===== config.mk =====
export PLATFORM = asap7
export DESIGN_NAME = segment_resp_collector
export DESIGN_NICKNAME = d
export VERILOG_FILES = /design/src/rtl/segment_resp_collector_pkg.sv /design/src/rtl/segment_resp_collector_fifo.sv /design/src/rtl/segment_resp_collector.sv
export SDC_FILE = /design/constraint.sdc
export NUM_CORES = 1
export LEC_CHECK = 0
export BUFFER_PORTS_ARGS = -buffer_cell BUFx2_ASAP7_75t_R
export CAP_MARGIN = 0
export CORE_ASPECT_RATIO = 0.75
export CORE_MARGIN = 1.5
export CORE_UTILIZATION = 45
export CORNER = TC
export DETAILED_ROUTE_END_ITERATION = 7
export PLACE_DENSITY = 0.72
export SETUP_SLACK_MARGIN = 40.0
export SLEW_MARGIN = 20
export SYNTH_ARGS = -nofsm -noshare
export SYNTH_HDL_FRONTEND = slang
export SYNTH_SLANG_ARGS = --single-unit

===== constraint.sdc =====
# times in ps, capacitances in fF
create_clock -name clk_i -period 320 [get_ports clk_i]
set_input_delay 96 -clock clk_i [delete_from_list [all_inputs] [get_ports clk_i]]
set_output_delay 96 -clock clk_i [all_outputs]
set_load 2 [all_outputs]

===== src/rtl/segment_resp_collector_pkg.sv =====
// Shared types and defaults for the segment response collector.
package segment_resp_collector_pkg;

    localparam int unsigned SegMaxOutstanding = 4;
    localparam int unsigned ExcWidth          = 64;

    typedef struct packed {
        logic [ExcWidth-1:0] cause;
        logic [ExcWidth-1:0] tval;
    } seg_exc_t;

endpackage


===== src/rtl/segment_resp_collector_fifo.sv =====
// In-order tag FIFO holding the segment index of each outstanding micro-op.
// Occupancy is tracked by the caller, which never pushes when full nor pops when empty.
module segment_resp_collector_fifo #(
    parameter int unsigned Depth     = 4,
    parameter int unsigned DataWidth = 16
) (
    input  logic                 clk_i,
    input  logic                 rst_ni,
    input  logic                 push_i,
    input  logic [DataWidth-1:0] data_i,
    input  logic                 pop_i,
    output logic [DataWidth-1:0] data_o
);

    localparam int unsigned PtrW = $clog2(Depth);

    logic [DataWidth-1:0] mem_q [Depth];
    logic [PtrW-1:0]      wr_ptr_q;
    logic [PtrW-1:0]      rd_ptr_q;

    // Depth is a power of two, so the pointers wrap naturally.
    always_ff @(posedge clk_i or negedge rst_ni) begin
        if (!rst_ni) begin
            wr_ptr_q <= '0;
            rd_ptr_q <= '0;
        end else begin
            if (push_i) wr_ptr_q <= wr_ptr_q + 1'b1;
            if (pop_i)  rd_ptr_q <= rd_ptr_q + 1'b1;
        end
    end

    always_ff @(posedge clk_i) begin
        if (push_i) mem_q[wr_ptr_q] <= data_i;
    end

    assign data_o = mem_q[rd_ptr_q];

endmodule


===== src/rtl/segment_resp_collector.sv =====
// Matches in-order backend responses to issued segment micro-ops, captures the first
// exception and emits one aggregated completion per segment memory op.
module segment_resp_collector
    import segment_resp_collector_pkg::*;
#(
    parameter int unsigned MaxOutstanding = SegMaxOutstanding,
    parameter int unsigned VstartWidth    = 16,
    parameter int unsigned NfWidth        = 3
) (
    input  logic                   clk_i,
    input  logic                   rst_ni,
    input  logic                   ara_idle_i,
    input  logic                   start_i,
    input  logic [VstartWidth-1:0] vstart_i,
    input  logic [VstartWidth-1:0] vl_i,
    input  logic                   is_vload_i,
    input  logic                   uop_issue_i,
    input  logic [VstartWidth-1:0] uop_seg_i,
    input  logic                   uop_last_i,
    input  logic                   resp_valid_i,
    input  logic                   resp_exc_valid_i,
    input  logic [63:0]            resp_exc_cause_i,
    input  logic [63:0]            resp_exc_tval_i,
    output logic                   stall_issue_o,
    output logic                   abort_o,
    output logic                   busy_o,
    output logic                   done_valid_o,
    output logic                   done_exc_valid_o,
    output logic [63:0]            done_exc_cause_o,
    output logic [63:0]            done_exc_tval_o,
    output logic [VstartWidth-1:0] done_vstart_o,
    output logic                   load_complete_o,
    output logic                   store_complete_o
);

    localparam int unsigned CntW = $clog2(MaxOutstanding) + 1;

    if (MaxOutstanding < 2 || (MaxOutstanding & (MaxOutstanding - 1)) != 0 || NfWidth == 0)
    begin : g_bad_params
        $error("segment_resp_collector: MaxOutstanding must be a power of two >= 2");
    end

    typedef enum logic [1:0] {IDLE, COLLECT, DRAIN, DONE} state_e;

    state_e                 state_q, state_d;
    logic [CntW-1:0]        count_q, count_d;
    logic                   is_vload_q;
    logic [VstartWidth-1:0] vstart_q, vl_q;
    logic                   exc_q;
    seg_exc_t               exc_info_q;
    logic [VstartWidth-1:0] exc_tag_q;
    logic [VstartWidth-1:0] head_tag;
    logic                   active, full, empty, push, pop, first_exc;

    assign active    = (state_q == COLLECT) || (state_q == DRAIN);
    assign full      = (count_q == CntW'(MaxOutstanding));
    assign empty     = (count_q == '0);
    assign push      = uop_issue_i && (state_q == COLLECT) && !full;
    assign pop       = resp_valid_i && active && !empty;
    assign first_exc = resp_valid_i && resp_exc_valid_i && active && !exc_q;

    segment_resp_collector_fifo #(
        .Depth     (MaxOutstanding),
        .DataWidth (VstartWidth)
    ) i_tag_fifo (
        .clk_i  (clk_i),
        .rst_ni (rst_ni),
        .push_i (push),
        .data_i (uop_seg_i),
        .pop_i  (pop),
        .data_o (head_tag)
    );

    always_comb begin
        count_d = count_q;
        if (push && !pop)      count_d = count_q + 1'b1;
        else if (pop && !push) count_d = count_q - 1'b1;
    end

    always_comb begin
        state_d = state_q;
        unique case (state_q)
            IDLE:    if (start_i) state_d = (vstart_i < vl_i) ? COLLECT : DONE;
            COLLECT: if (first_exc || (push && uop_last_i)) state_d = DRAIN;
            DRAIN:   if (empty && ara_idle_i) state_d = DONE;
            DONE:    state_d = IDLE;
            default: state_d = IDLE;
        endcase
    end

    always_ff @(posedge clk_i or negedge rst_ni) begin
        if (!rst_ni) begin
            state_q    <= IDLE;
            count_q    <= '0;
            is_vload_q <= 1'b0;
            vstart_q   <= '0;
            vl_q       <= '0;
            exc_q      <= 1'b0;
            exc_info_q <= '0;
            exc_tag_q  <= '0;
        end else begin
            state_q <= state_d;
            count_q <= count_d;
            if (state_q == IDLE && start_i) begin
                is_vload_q <= is_vload_i;
                vstart_q   <= vstart_i;
                vl_q       <= vl_i;
                exc_q      <= 1'b0;
            end else if (first_exc) begin
                // A fault with no tag outstanding is attributed to the op's first segment.
                exc_q            <= 1'b1;
                exc_info_q.cause <= resp_exc_cause_i;
                exc_info_q.tval  <= resp_exc_tval_i;
                exc_tag_q        <= empty ? vstart_q : head_tag;
            end
        end
    end

    assign stall_issue_o    = full || (state_q != COLLECT);
    assign abort_o          = first_exc;
    assign busy_o           = (state_q != IDLE);
    assign done_valid_o     = (state_q == DONE);
    assign done_exc_valid_o = done_valid_o && exc_q;
    assign done_exc_cause_o = exc_info_q.cause;
    assign done_exc_tval_o  = exc_info_q.tval;
    assign done_vstart_o    = exc_q ? exc_tag_q : vl_q;
    assign load_complete_o  = done_valid_o && is_vload_q;
    assign store_complete_o = done_valid_o && !is_vload_q;

`ifndef SYNTHESIS
    resp_while_empty_a: assert property (@(posedge clk_i) disable iff (!rst_ni)
        !(resp_valid_i && active && empty && !resp_exc_valid_i));
`endif

endmodule


==> summary.txt, run 1 <==
Timing
  – F_max: 2810 MHz
  – Clock Skews: about 7.4 ps
  – Fin crit share: 1.11
  – Final hold vios: 0
  – Post-route minimum period: around 360 ps
  – Final count of negative-setup-slack endpoints: 36
  – Unrepaired setup endpoints after global routing: true
  – Max-slew headroom: 0.547
  – Final setup margin: -35.6 ps
  – Max-slew violations: 0
  – Worst Max-Slew Pin Slew: ~140 ps
  – TNS Setup: -665 ps

Finish
  – Post-layout util: 0.635
  – Layout Nets: about 2000
  – Design area: 233 sq um
  – Antenna diodes: 0
  – Register area: about 90 sq um
  – FILL cells: 1785
  – Share of cells above drive strength 1: 0.476
  – Area of the multi-input gates: about 70 sq um
  – Synthesis-to-finish area growth: 38.1%

Clock network
  – CTS buffer count: 15
  – Worst-skew pair later-pin latency: slightly above 80 ps
  – Clock Tree Root: BUFx8
  – Clock transition at path regs: ~18 ps
  – Post-CTS Hold Buffers: 0
  – CTS Buffer Depth: 3
  – CTS sink count: roughly 250
  – CTS tree: done
  – H-tree depth: 1

Critical path
  – Nature of the critical path endpoint: output pin
  – Register-to-register setup slack: -6 ps
  – CP cell instances: OR2x2 -> BUFx6f -> INVx3 -> AND2x4 -> BUFx6f
  – Crit path top cell by count: BUFx6f
  – WP data required: approximately 220 ps
  – Kind of critical path: flip-flop to output pin
  – Worst path slowest cell: DFFASRHQNx1
  – CP peak stage delay: roughly 73 ps
  – Arrival @ worst endpoint: 260 ps
  – Crit-path max FO: 4
  – Critical Path Start Type: flip-flop

Detailed routing
  – Total iterations of the first detailed-routing run: 4
  – Vias per cell: between 6 and 7
  – Routed WL per cell: approximately 2.3 um
  – Routed M2 length: around 1600 um
  – # DRC: 0
  – DR iter-0 viols: 312
  – Antenna Nets Post-Route: 0
  – Wire length on M3: 2000 um
  – Vias after detailed routing: ~13000
  – DRT Wirelength: ~4500 um
  – DR WL M4: between 600 and 700 um

GRT
  – GRT Resource Usage Total: 0.100
  – Vias in the first global route: between 10000 and 15000
  – Global-route wire length before repair: 6400 um
  – Largest net degree at the start of global routing: slightly below 70
  – Overflow after GRT: 0

Floorplan
  – Die W: 25.4 um
  – Die Y: approximately 20 um
  – I/O pins: around 340
  – Std-Cell Rows: about 60
  – Core Box Area: between 300 and 400 sq um
  – Initial Utilization: 0.459
  – Total Die Area: 501 sq um

Synthesis
  – Synthesized area per cell: 0.139 sq um
  – Mapped Area: roughly 170 sq um
  – Count of cell types in the netlist: 31
  – Synth Register Bits: 251
  – Top cells by count, synth: AO21x1 (216), INVx1 (204), DFFASRHQNx1 (187), AND2x2 (148), NAND2x1 (106)
  – Yosys warning count: 1
  – Synth area leader: DFFASRHQNx1
  – Primary FF master, synth: DFFASRHQNx1
  – Count leader, synth: AO21x1
  – Post-synth top area share: 0.420
  – Seq/Total Area, Yosys: 0.531
  – Synth area leaders: DFFASRHQNx1 (42%), AO21x1 (11%), DFFHQNx1 (11%)
  – Async SR Flop Fraction: 0.745
  – Syn Inst Count: between 1000 and 1500

Hold path
  – Worst Hold Class: input pin to async pin

Job
  – MaxCap Viol Count: 0

Run status
  – Status: finished with violations
  – Failing checks: setup timing

Place
  – Pre-CTS setup slack: 7.03 ps
  – Dpl hpwl: between 3000 and 4000 um
  – GP Congestion: roughly 0.56
  – Placed inst area: slightly above 200 sq um
  – Port bufs: ~340

Power and ir drop
  – Static Leak: between 0.2 and 0.25 uW
  – VDD IR max: 7.84 mV
  – Pwr/cell area: between 20000 and 25000 nW/um^2
cell usage in the layout (no fill, tap or decap), types with 3 or more instances in the layout:
cell | netlist | routed
BUFx6f | 0 | 55
XNOR2x2 | 13 | 13
AO21x1 | 216 | 216
OR2x2 | 4 | 4
AND2x2 | 148 | 139
BUFx12f | 0 | 31
INVx1 | 204 | 198
BUFx4f | 0 | 6
NOR2x2 | 0 | 17
BUFx8 | 0 | 3
INVx3 | 0 | 4
NOR2x1 | 53 | 36
BUFx2 | 45 | 249
BUFx10 | 0 | 3
AND3x1 | 6 | 5
OA211x2 | 35 | 35
NAND2x2 | 0 | 54
AND2x4 | 0 | 9
DFFASRHQNx1 | 187 | 187
BUFx16f | 0 | 13
NAND2x1 | 106 | 52
DFFHQNx1 | 64 | 64
TIEHIx1 | 1 | 187
BUFx3 | 21 | 123
INVx2 | 1 | 5
MAJx2 | 4 | 4
OA21x2 | 84 | 84
report_power, final:
group	switching, uW	internal, uW	total (uW)
logic	1220	1510	2730
clock network	330	335	665
registers	252	1580	1840
flip-flops by register name (all words and copies together), names as in the netlist:
name                 flops
count_q                  3
done_exc_cause_o        64
done_exc_tval_o         64
exc_q                    1
exc_tag_q               16
i_tag_fifo.mem_q        64
i_tag_fifo.rd_ptr_q      2
i_tag_fifo.wr_ptr_q      2
is_vload_q               1
state_q                  2
vl_q                    16
vstart_q                16
cell type report:
type,count,share of cell area
clock buffers,20,0.0215
well taps,122,0.0153
clock inverters,5,0.00382
inverters,205,0.0395
tie cells,187,0.0351
repair inverters,1,0.000813
flip-flops and latches,251,0.384
repair buffers,466,0.199
multi-input cells,691,0.301
metrics by stage:
step	cells	hold slack (ps)	total power, uW
after CTS	1884	26.6	4890
final	1948	23.3	5230
after floorplan	1400	63.5	3440
after global placement	1833	64.7	4000
after global routing	1948	21.7	5390
after detailed placement	1833	64.6	4020
kinds of logic (layout without fill, tap and decap cells):
group	Yosys count	count (layout)	share of synthesized area
DFF	251	251	0.531
adders and majority gates	5	5	0.00432
other	1	187	0.000259
AOI/OAI and AO/OA	346	346	0.197
buffers and inverters	271	697	0.0835
and+or+nand+nor	325	325	0.170
xor gates and xnor gates	15	15	0.0143
routing by layer:
metal / vias to the layer above / share of wire / GRT usage
M4: 242 / 0.15 / 0.0381
M2: 7022 / 0.35 / 0.233
M7: - / 0 / 0
M5: 2 / 0.063 / 0.0334
M3: 1122 / 0.44 / 0.189
M6: 0 / 0 / 0
M1: 4809 / - / -
path summary, 6_finish.rpt:
kind / startpoint / to / cells past startpoint
setup reg to reg: state_q[0] / i_tag_fifo.mem_q[0][10] / 10
min in group clk_i: vl_i[8] / vl_q[8] / 2
max in group asynchronous: rst_ni / done_exc_tval_o[13] / 2
setup / recovery: state_q[1] / store_complete_o / 5
hold reg to reg: i_tag_fifo.mem_q[3][9] / i_tag_fifo.mem_q[3][9] / 2
hold / removal: rst_ni / done_exc_cause_o[39] / 1
worst max-delay path, delay by kind of cell (launching register included):
family,cells,cell delay (ps)
DFF,1,73
and+or+nand+nor,2,56
buffers and inverters,3,46
timing repair:
item,in CTS,in global routing
cloned,10,19
pin swaps,40,53
setup buffers,16,45
gates resized for setup,124,220
setup endpoints to repair,175,282
hold endpoints to repair,0,0
No activity file was read; power rests on OpenSTA's default activity.
==> run 2: changes to the inputs <==
--- a/config.mk
+++ b/config.mk
@@ -9,10 +9,10 @@
 export CAP_MARGIN = 0
 export CORE_ASPECT_RATIO = 0.75
 export CORE_MARGIN = 1.5
-export CORE_UTILIZATION = 45
+export CORE_UTILIZATION = 25
 export CORNER = TC
 export DETAILED_ROUTE_END_ITERATION = 7
-export PLACE_DENSITY = 0.72
+export PLACE_DENSITY = 0.46
 export SETUP_SLACK_MARGIN = 40.0
 export SLEW_MARGIN = 20
 export SYNTH_ARGS = -nofsm -noshare
==> run 2 against run 1 <==
  * Critical path type unchanged
  * Power up 6.9%
  * Sequential share of layout area down 2.8 points
  * The flow still finishes with violations (setup timing)
  * Worst setup slack worse by 2.4 ps
==> summary.txt, run 2 (synthesis results as in run 1) <==
Timing
  – Max-slew headroom: 0.520 (was 0.547)
  – F_max: 2790 MHz (was 2810 MHz)
  – Hold WS: 16.7 ps (was 23.3 ps)
  – Unrepaired setup endpoints after global routing: true (unchanged)
  – Final count of negative-setup-slack endpoints: 118 (was 36)
  – Max-slew violations: 0 (unchanged)
  – Final setup margin: -38.0 ps (was -35.6 ps)
  – Post-route minimum period: 358 ps (was 356 ps)
  – Worst Max-Slew Pin Slew: 154 ps (was 145 ps)
  – Final hold vios: 0 (unchanged)
  – Fin crit share: 1.12 (was 1.11)
  – Clock Skews: 7.02 ps (was 7.37 ps)

Floorplan
  – Core Box Area: 664 sq um (was 367 sq um)
  – Total Die Area: 842 sq um (was 501 sq um)
  – Die W: 33.0 um (was 25.4 um)
  – I/O pins: 336 (unchanged)
  – Std-Cell Rows: 82 (was 61)
  – Die Y: 25.5 um (was 19.8 um)
  – Initial Utilization: 0.254 (was 0.459)

Critical path
  – WP data required: 224 ps (about the same)
  – Crit path max-delay family: flip-flops (unchanged)
  – CP peak stage delay: 75 ps (was 73 ps)
  – Worst path slowest cell: DFFASRHQNx1 (unchanged)
  – Crit path top cell by count: BUFx6f (unchanged)
  – Crit path buf inv count: 3 (unchanged)
  – Nature of the critical path endpoint: output pin (unchanged)
  – Kind of critical path: flip-flop to output pin (unchanged)
  – Arrival @ worst endpoint: 262 ps (was 260 ps)
  – Crit-path max FO: 4 (unchanged)
  – Critical Path Start Type: flip-flop (unchanged)
  – CP cell instances: OR2x6 -> BUFx6f -> INVx4 -> AND2x4 -> BUFx6f (was OR2x2 -> BUFx6f -> INVx3 -> AND2x4 -> BUFx6f)

Detailed routing
  – DRT Wirelength: 5290 um (was 4530 um)
  – Routed M2 length: 2170 um (was 1580 um)
  – # DRC: 0 (unchanged)
  – Antenna Nets Post-Route: 0 (unchanged)
  – Top Metal Used: M5
  – Routed WL per cell: 2.55 um (was 2.33 um)
  – DR WL M4: 563 um (was 659 um)
  – Total iterations of the first detailed-routing run: 4 (unchanged)
  – Wire length on M3: 2290 um (was 2000 um)
  – DR iter-0 viols: 268 (was 312)
  – Vias per cell: 6.41 (was 6.77)
  – Vias after detailed routing: 13300 (was 13200)

Finish
  – Highest-count cells in the layout ignoring fill and taps: AO21x1 (216), BUFx3 (201), INVx1 (199) (was BUFx2 (249), AO21x1 (216), INVx1 (198))
  – Post-layout util: 0.379 (was 0.635)
  – Layout Nets: 2044 (was 2004)
  – Commonest non-fill, non-tap cell in the layout: AO21x1 (was BUFx2)
  – Finished Layout Cells: 2074 (was 1948)
  – FILL cells: 3236 (was 1785)
  – Share of cells above drive strength 1: 0.482 (was 0.476)
  – Synthesis-to-finish area growth: 48.9% (was 38.1%)
  – Antenna diodes: 0 (unchanged)
  – Design area: 251 sq um (was 233 sq um)

Place
  – GP Congestion: 0.542 (was 0.561)
  – Dpl hpwl: 3460 um (was 3120 um)
  – Port bufs: 335 (unchanged)
  – Pre-CTS setup slack: 2.43 ps (was 7.03 ps)
  – Placed inst area: 208 sq um (was 205 sq um)
  – Placed Cells: 1919 (was 1833)

Clock network
  – Clock transition at path regs: 17 ps (was 18 ps)
  – CTS sink count: 251 (unchanged)
  – H-tree depth: 1 (unchanged)
  – Clock Tree Root: BUFx8 (unchanged)
  – Post-CTS Hold Buffers: 0 (unchanged)
  – CTS buffer count: 16 (was 15)
  – CTS tree: done (unchanged)
  – CTS Buffer Depth: 3 (unchanged)
  – Worst-skew pair later-pin latency: 87 ps (was 82 ps)

GRT
  – Largest net degree at the start of global routing: 68 (unchanged)
  – Overflow after GRT: 0 (unchanged)
  – GRT Resource Usage Total: 0.0718 (was 0.100)
  – Vias in the first global route: 11800 (was 11200)
  – Global-route wire length before repair: 7440 um (was 6400 um)

Hold path
  – Worst Hold Class: input pin to async pin (unchanged)

Power and ir drop
  – Static Leak: 0.239 uW (was 0.201 uW)
  – VDD IR max: 5.92 mV (was 7.84 mV)
  – Pwr/cell area: 22200 nW/um^2 (was 22400 nW/um^2)

Run status
  – Status: finished with violations (unchanged)
  – Failing checks: setup timing (unchanged)

Job
  – MaxCap Viol Count: 0 (unchanged)
==> run 2: cell types whose count changed in the layout (fill, tap and decap cells not counted), sizes merged <==
| cell | before | now |
|---|---|---|
| INV | 209 | 211 |
| CKINVDC | 2 | 0 |
| BUF | 486 | 528 |
==> run 2: timing repair <==
item                                    4_1_cts  5_1_grt
pin swaps                                    74       95
endpoints found under the setup margin      339      364
setup buffers                                47       31
gates cloned                                 40        9
resized for setup                           440      109
==> run 2: area by class of cell <==
cell class,count,area [sq um],share of cell area
Clock buffer,23,6.62,0.0263
Clock inverter,5,0.481,0.00191
Inverter,205,9.24,0.0368
Multi-Input combinational cell,691,75.8,0.302
Sequential cell,251,89.6,0.356
Tap cell,206,6.01,0.0239
Tie cell,187,8.18,0.0325
Timing Repair Buffer,505,55.3,0.220
Timing Repair inverter,1,0.190,0.000754
==> run 2: final timing paths <==
check,startpoint,endpoint,cells after the start,slack [ps]
max reg2reg,state_q[1],done_exc_tval_o[36],10,-17
max in group asynchronous,rst_ni,vstart_q[0],2,181
max,state_q[0],store_complete_o,5,-38
min in group clk_i,is_vload_i,is_vload_q,2,31
min reg2reg,i_tag_fifo.mem_q[2][5],i_tag_fifo.mem_q[2][5],2,65
min,rst_ni,done_exc_cause_o[58],1,17
==> run 2: metal layers <==
metal	up-vias	global-route usage
M1	4891	-
M2	7428	0.173
M3	758	0.133
M4	210	0.0271
M5	0	0.0203
M6	0	0
M7	-	0
==> run 2: power by group <==
part / internal, uW / switching, uW / total (uW) / leakage (uW)
Sequential: 1580 / 239 / 1820 / 0.0463
Combinational: 1680 / 1280 / 2960 / 0.181
Clock: 448 / 358 / 806 / 0.0110
==> run 2: per-stage QoR <==
step           TNS, ps  total power (uW)
2_1_floorplan        0              3440
3_3_place_gp         0              4040
3_5_place_dp         0              4050
4_1_cts          -1417              5430
5_1_grt          -3051              5800
6_report         -1393              5590
==> run 3: changes to the inputs <==
--- a/config.mk
+++ b/config.mk
@@ -12,7 +12,6 @@
 export CORE_UTILIZATION = 25
 export CORNER = TC
 export DETAILED_ROUTE_END_ITERATION = 7
-export PLACE_DENSITY = 0.46
 export SETUP_SLACK_MARGIN = 40.0
 export SLEW_MARGIN = 20
 export SYNTH_ARGS = -nofsm -noshare
==> run 3 against run 2 <==
  * The run still ends with setup timing unresolved
  * Clock power is 8.3% lower
  * Utilization increased by 1.1 points
  * Flip-flop and latch count unchanged
  * Worst setup slack worse by 7.2 ps
  * Count of clock-buffer cells in the layout is the same
  * First-iteration DRC count is 7.1% higher
  * Global-route usage is 0.17 points lower
  * Final cell count up 3.2%
  * Critical endpoint is now abort_o
  * Largest cell class unchanged
==> summary.txt, run 3 (synthesis results as in run 1) <==
Place
  – Dpl hpwl: 3440 um (was 3460 um)
  – Pre-CTS setup slack: 0.844 ps (was 2.43 ps)
  – Port bufs: 335 (unchanged)
  – Placed inst area: 209 sq um (was 208 sq um)
  – GP Congestion: 0.570 (was 0.542)
  – Placed Cells: 1928 (was 1919)

Finish
  – Design area: 258 sq um (was 251 sq um)
  – FILL cells: 3000 (was 3236)
  – Synthesis-to-finish area growth: 53.1% (was 48.9%)
  – Highest-count cells in the layout ignoring fill and taps: BUFx3 (240), AO21x1 (216), INVx1 (197) (was AO21x1 (216), BUFx3 (201), INVx1 (199))
  – Antenna diodes: 0 (unchanged)
  – Commonest non-fill, non-tap cell in the layout: BUFx3 (was AO21x1)
  – Share of cells above drive strength 1: 0.513 (was 0.482)
  – Layout Nets: 2111 (was 2044)
  – Finished Layout Cells: 2141 (was 2074)

Critical path
  – CP peak stage delay: 72 ps (was 75 ps)
  – WP data required: 224 ps (about the same)
  – Worst r2r dst: i_tag_fifo.mem_q[0][12] (was done_exc_tval_o[36])
  – R2R depth: 10 (unchanged)
  – R2r startpoint: state_q[0] (was state_q[1])
  – CP cell instances: OR2x2 -> AND5x2 -> BUFx6f -> BUFx6f (was OR2x6 -> BUFx6f -> INVx4 -> AND2x4 -> BUFx6f)
  – Kind of critical path: flip-flop to output pin (unchanged)
  – Register-to-register setup slack: -23 ps (was -17 ps)
  – Crit path buf inv count: 2 (was 3)
  – Arrival @ worst endpoint: 269 ps (was 262 ps)
  – Crit path max-delay family: flip-flops (unchanged)
  – Worst path slowest cell: DFFASRHQNx1 (unchanged)
  – Crit-path max FO: 3 (was 4)
  – Worst path depth: 4 (was 5)
  – Nature of the critical path endpoint: output pin (unchanged)
  – Critical Path Start Type: flip-flop (unchanged)
  – Crit path top cell by count: BUFx6f (unchanged)

Power and ir drop
  – Int Pwr: 3830 uW (was 3710 uW)
  – Pwr/cell area: 22300 nW/um^2 (was 22200 nW/um^2)
  – Psw: 1930 uW (was 1870 uW)
  – Switching Share: 0.336 (was 0.335)
  – VDD IR max: 6.53 mV (was 5.92 mV)
  – Clk pwr share: 0.128 (was 0.144)
  – Seq pwr share: 0.320 (was 0.326)
  – Combinational Power Share: 0.552 (was 0.530)
  – Static Leak: 0.250 uW (was 0.239 uW)

Detailed routing
  – Vias per cell: 6.44 (was 6.41)
  – DRT Wirelength: 5300 um (was 5290 um)
  – DR iter-0 viols: 287 (was 268)
  – Routed WL per cell: 2.48 um (was 2.55 um)
  – Wire length on M3: 2360 um (was 2290 um)
  – Total iterations of the first detailed-routing run: 6 (was 4)
  – Routed M2 length: 1980 um (was 2170 um)
  – DR WL M4: 718 um (was 563 um)
  – # DRC: 0 (unchanged)
  – Antenna Nets Post-Route: 0 (unchanged)
  – Vias after detailed routing: 13800 (was 13300)

Floorplan
  – I/O pins: 336 (unchanged)
  – Std-Cell Rows: 82 (unchanged)
  – Initial Utilization: 0.254 (unchanged)
  – Total Die Area: 842 sq um (unchanged)
  – Core Box Area: 664 sq um (unchanged)
  – Die Y: 25.5 um (unchanged)
  – Die W: 33.0 um (unchanged)

GRT
  – M2 Use GR: 0.168 (was 0.173)
  – M3 Use GR: 0.131 (was 0.133)
  – Overflow after GRT: 0 (unchanged)
  – Vias in the first global route: 12200 (was 11800)
  – GRT M4 Usage: 0.0274 (was 0.0271)
  – Largest net degree at the start of global routing: 50 (was 68)
  – GRT Resource Usage Total: 0.0701 (was 0.0718)
  – Global-route wire length before repair: 7400 um (was 7440 um)
  – GR peak layer: M2 (unchanged)

Clock network
  – Clock transition at path regs: 19 ps (was 17 ps)
  – H-tree depth: 1 (unchanged)
  – CTS sink count: 251 (unchanged)
  – CTS tree: done (unchanged)
  – Worst-skew pair later-pin latency: 87 ps (about the same)
  – CTS buffer count: 16 (unchanged)
  – CTS Buffer Depth: 3 (unchanged)
  – Clock Tree Root: BUFx8 (unchanged)

Timing
  – F_max: 2740 MHz (was 2790 MHz)
  – Clock Skews: 9.41 ps (was 7.02 ps)
  – Final count of negative-setup-slack endpoints: 130 (was 118)
  – TNS Setup: -1760 ps (was -1393 ps)
  – Final setup margin: -45.2 ps (was -38.0 ps)
  – Fin crit share: 1.14 (was 1.12)
  – Post-route minimum period: 365 ps (was 358 ps)
  – Final hold vios: 0 (unchanged)
  – Max-slew headroom: 0.556 (was 0.520)
  – Max-slew violations: 0 (unchanged)
  – Hold WS: 20.8 ps (was 16.7 ps)
  – Worst Max-Slew Pin Slew: 142 ps (was 154 ps)
  – Unrepaired setup endpoints after global routing: true (unchanged)

Job
  – MaxCap Viol Count: 0 (unchanged)

Run status
  – Failing checks: setup timing (unchanged)
  – Status: finished with violations (unchanged)

Hold path
  – Worst Hold Class: input pin to async pin (unchanged)
## run 3: worst max-delay path by stage
stage | start | to
global placement | vstart_i[10] | state_q[1]
finish | state_q[0] | abort_o
floorplan | count_q[0] | count_q[2]
CTS | state_q[0] | stall_issue_o
detailed placement | vl_i[10] | state_q[1]
global route | state_q[1] | abort_o
## run 3: cell type report
| cell class | count | area [sq um] | share of cell area |
|---|---|---|---|
| timing repair buffer | 570 | 64.8 | 0.251 |
| clock inverter | 5 | 0.962 | 0.00372 |
| clock buffer | 23 | 5.79 | 0.0224 |
| tie | 187 | 8.18 | 0.0317 |
| inverter | 205 | 9.27 | 0.0359 |
| multi-input combinational | 691 | 73.2 | 0.283 |
| timing repair inverter | 3 | 0.569 | 0.00220 |
| sequential | 251 | 89.6 | 0.347 |
| tap | 206 | 6.01 | 0.0232 |
## run 3: power groups by stage
| stage | logic [uW] | registers [uW] | clock network, uW |
|---|---|---|---|
| finish | 3180 | 1840 | 739 |
| global route | 3320 | 1870 | 778 |
| floorplan | 1630 | 1810 | 0 |
| CTS | 2850 | 1800 | 749 |
| global placement | 2230 | 1820 | 0 |
| detailed placement | 2240 | 1830 | 0 |
## run 3: layer usage
| layer | vias up | part of all wire |
|---|---|---|
| M1 | 5025 | - |
| M2 | 7631 | 0.37 |
| M3 | 916 | 0.45 |
| M4 | 214 | 0.14 |
| M5 | 2 | 0.046 |
| M6 | 0 | 0 |
| M7 | - | 0 |
## run 3: repair_timing
action | in CTS | in global routing
setup buffers | 71 | 58
endpoints found under the setup margin | 334 | 370
pin swaps | 100 | 60
hold buffers | 0 | 0
cloned | 42 | 14
resized for setup | 388 | 198
## run 3: per-stage QoR
stage | util | total power (uW)
floorplan | - | 3440
global placement | 0.314 | 4050
detailed placement | 0.314 | 4070
CTS | 0.366 | 5410
global route | 0.389 | 5960
finish | 0.389 | 5760
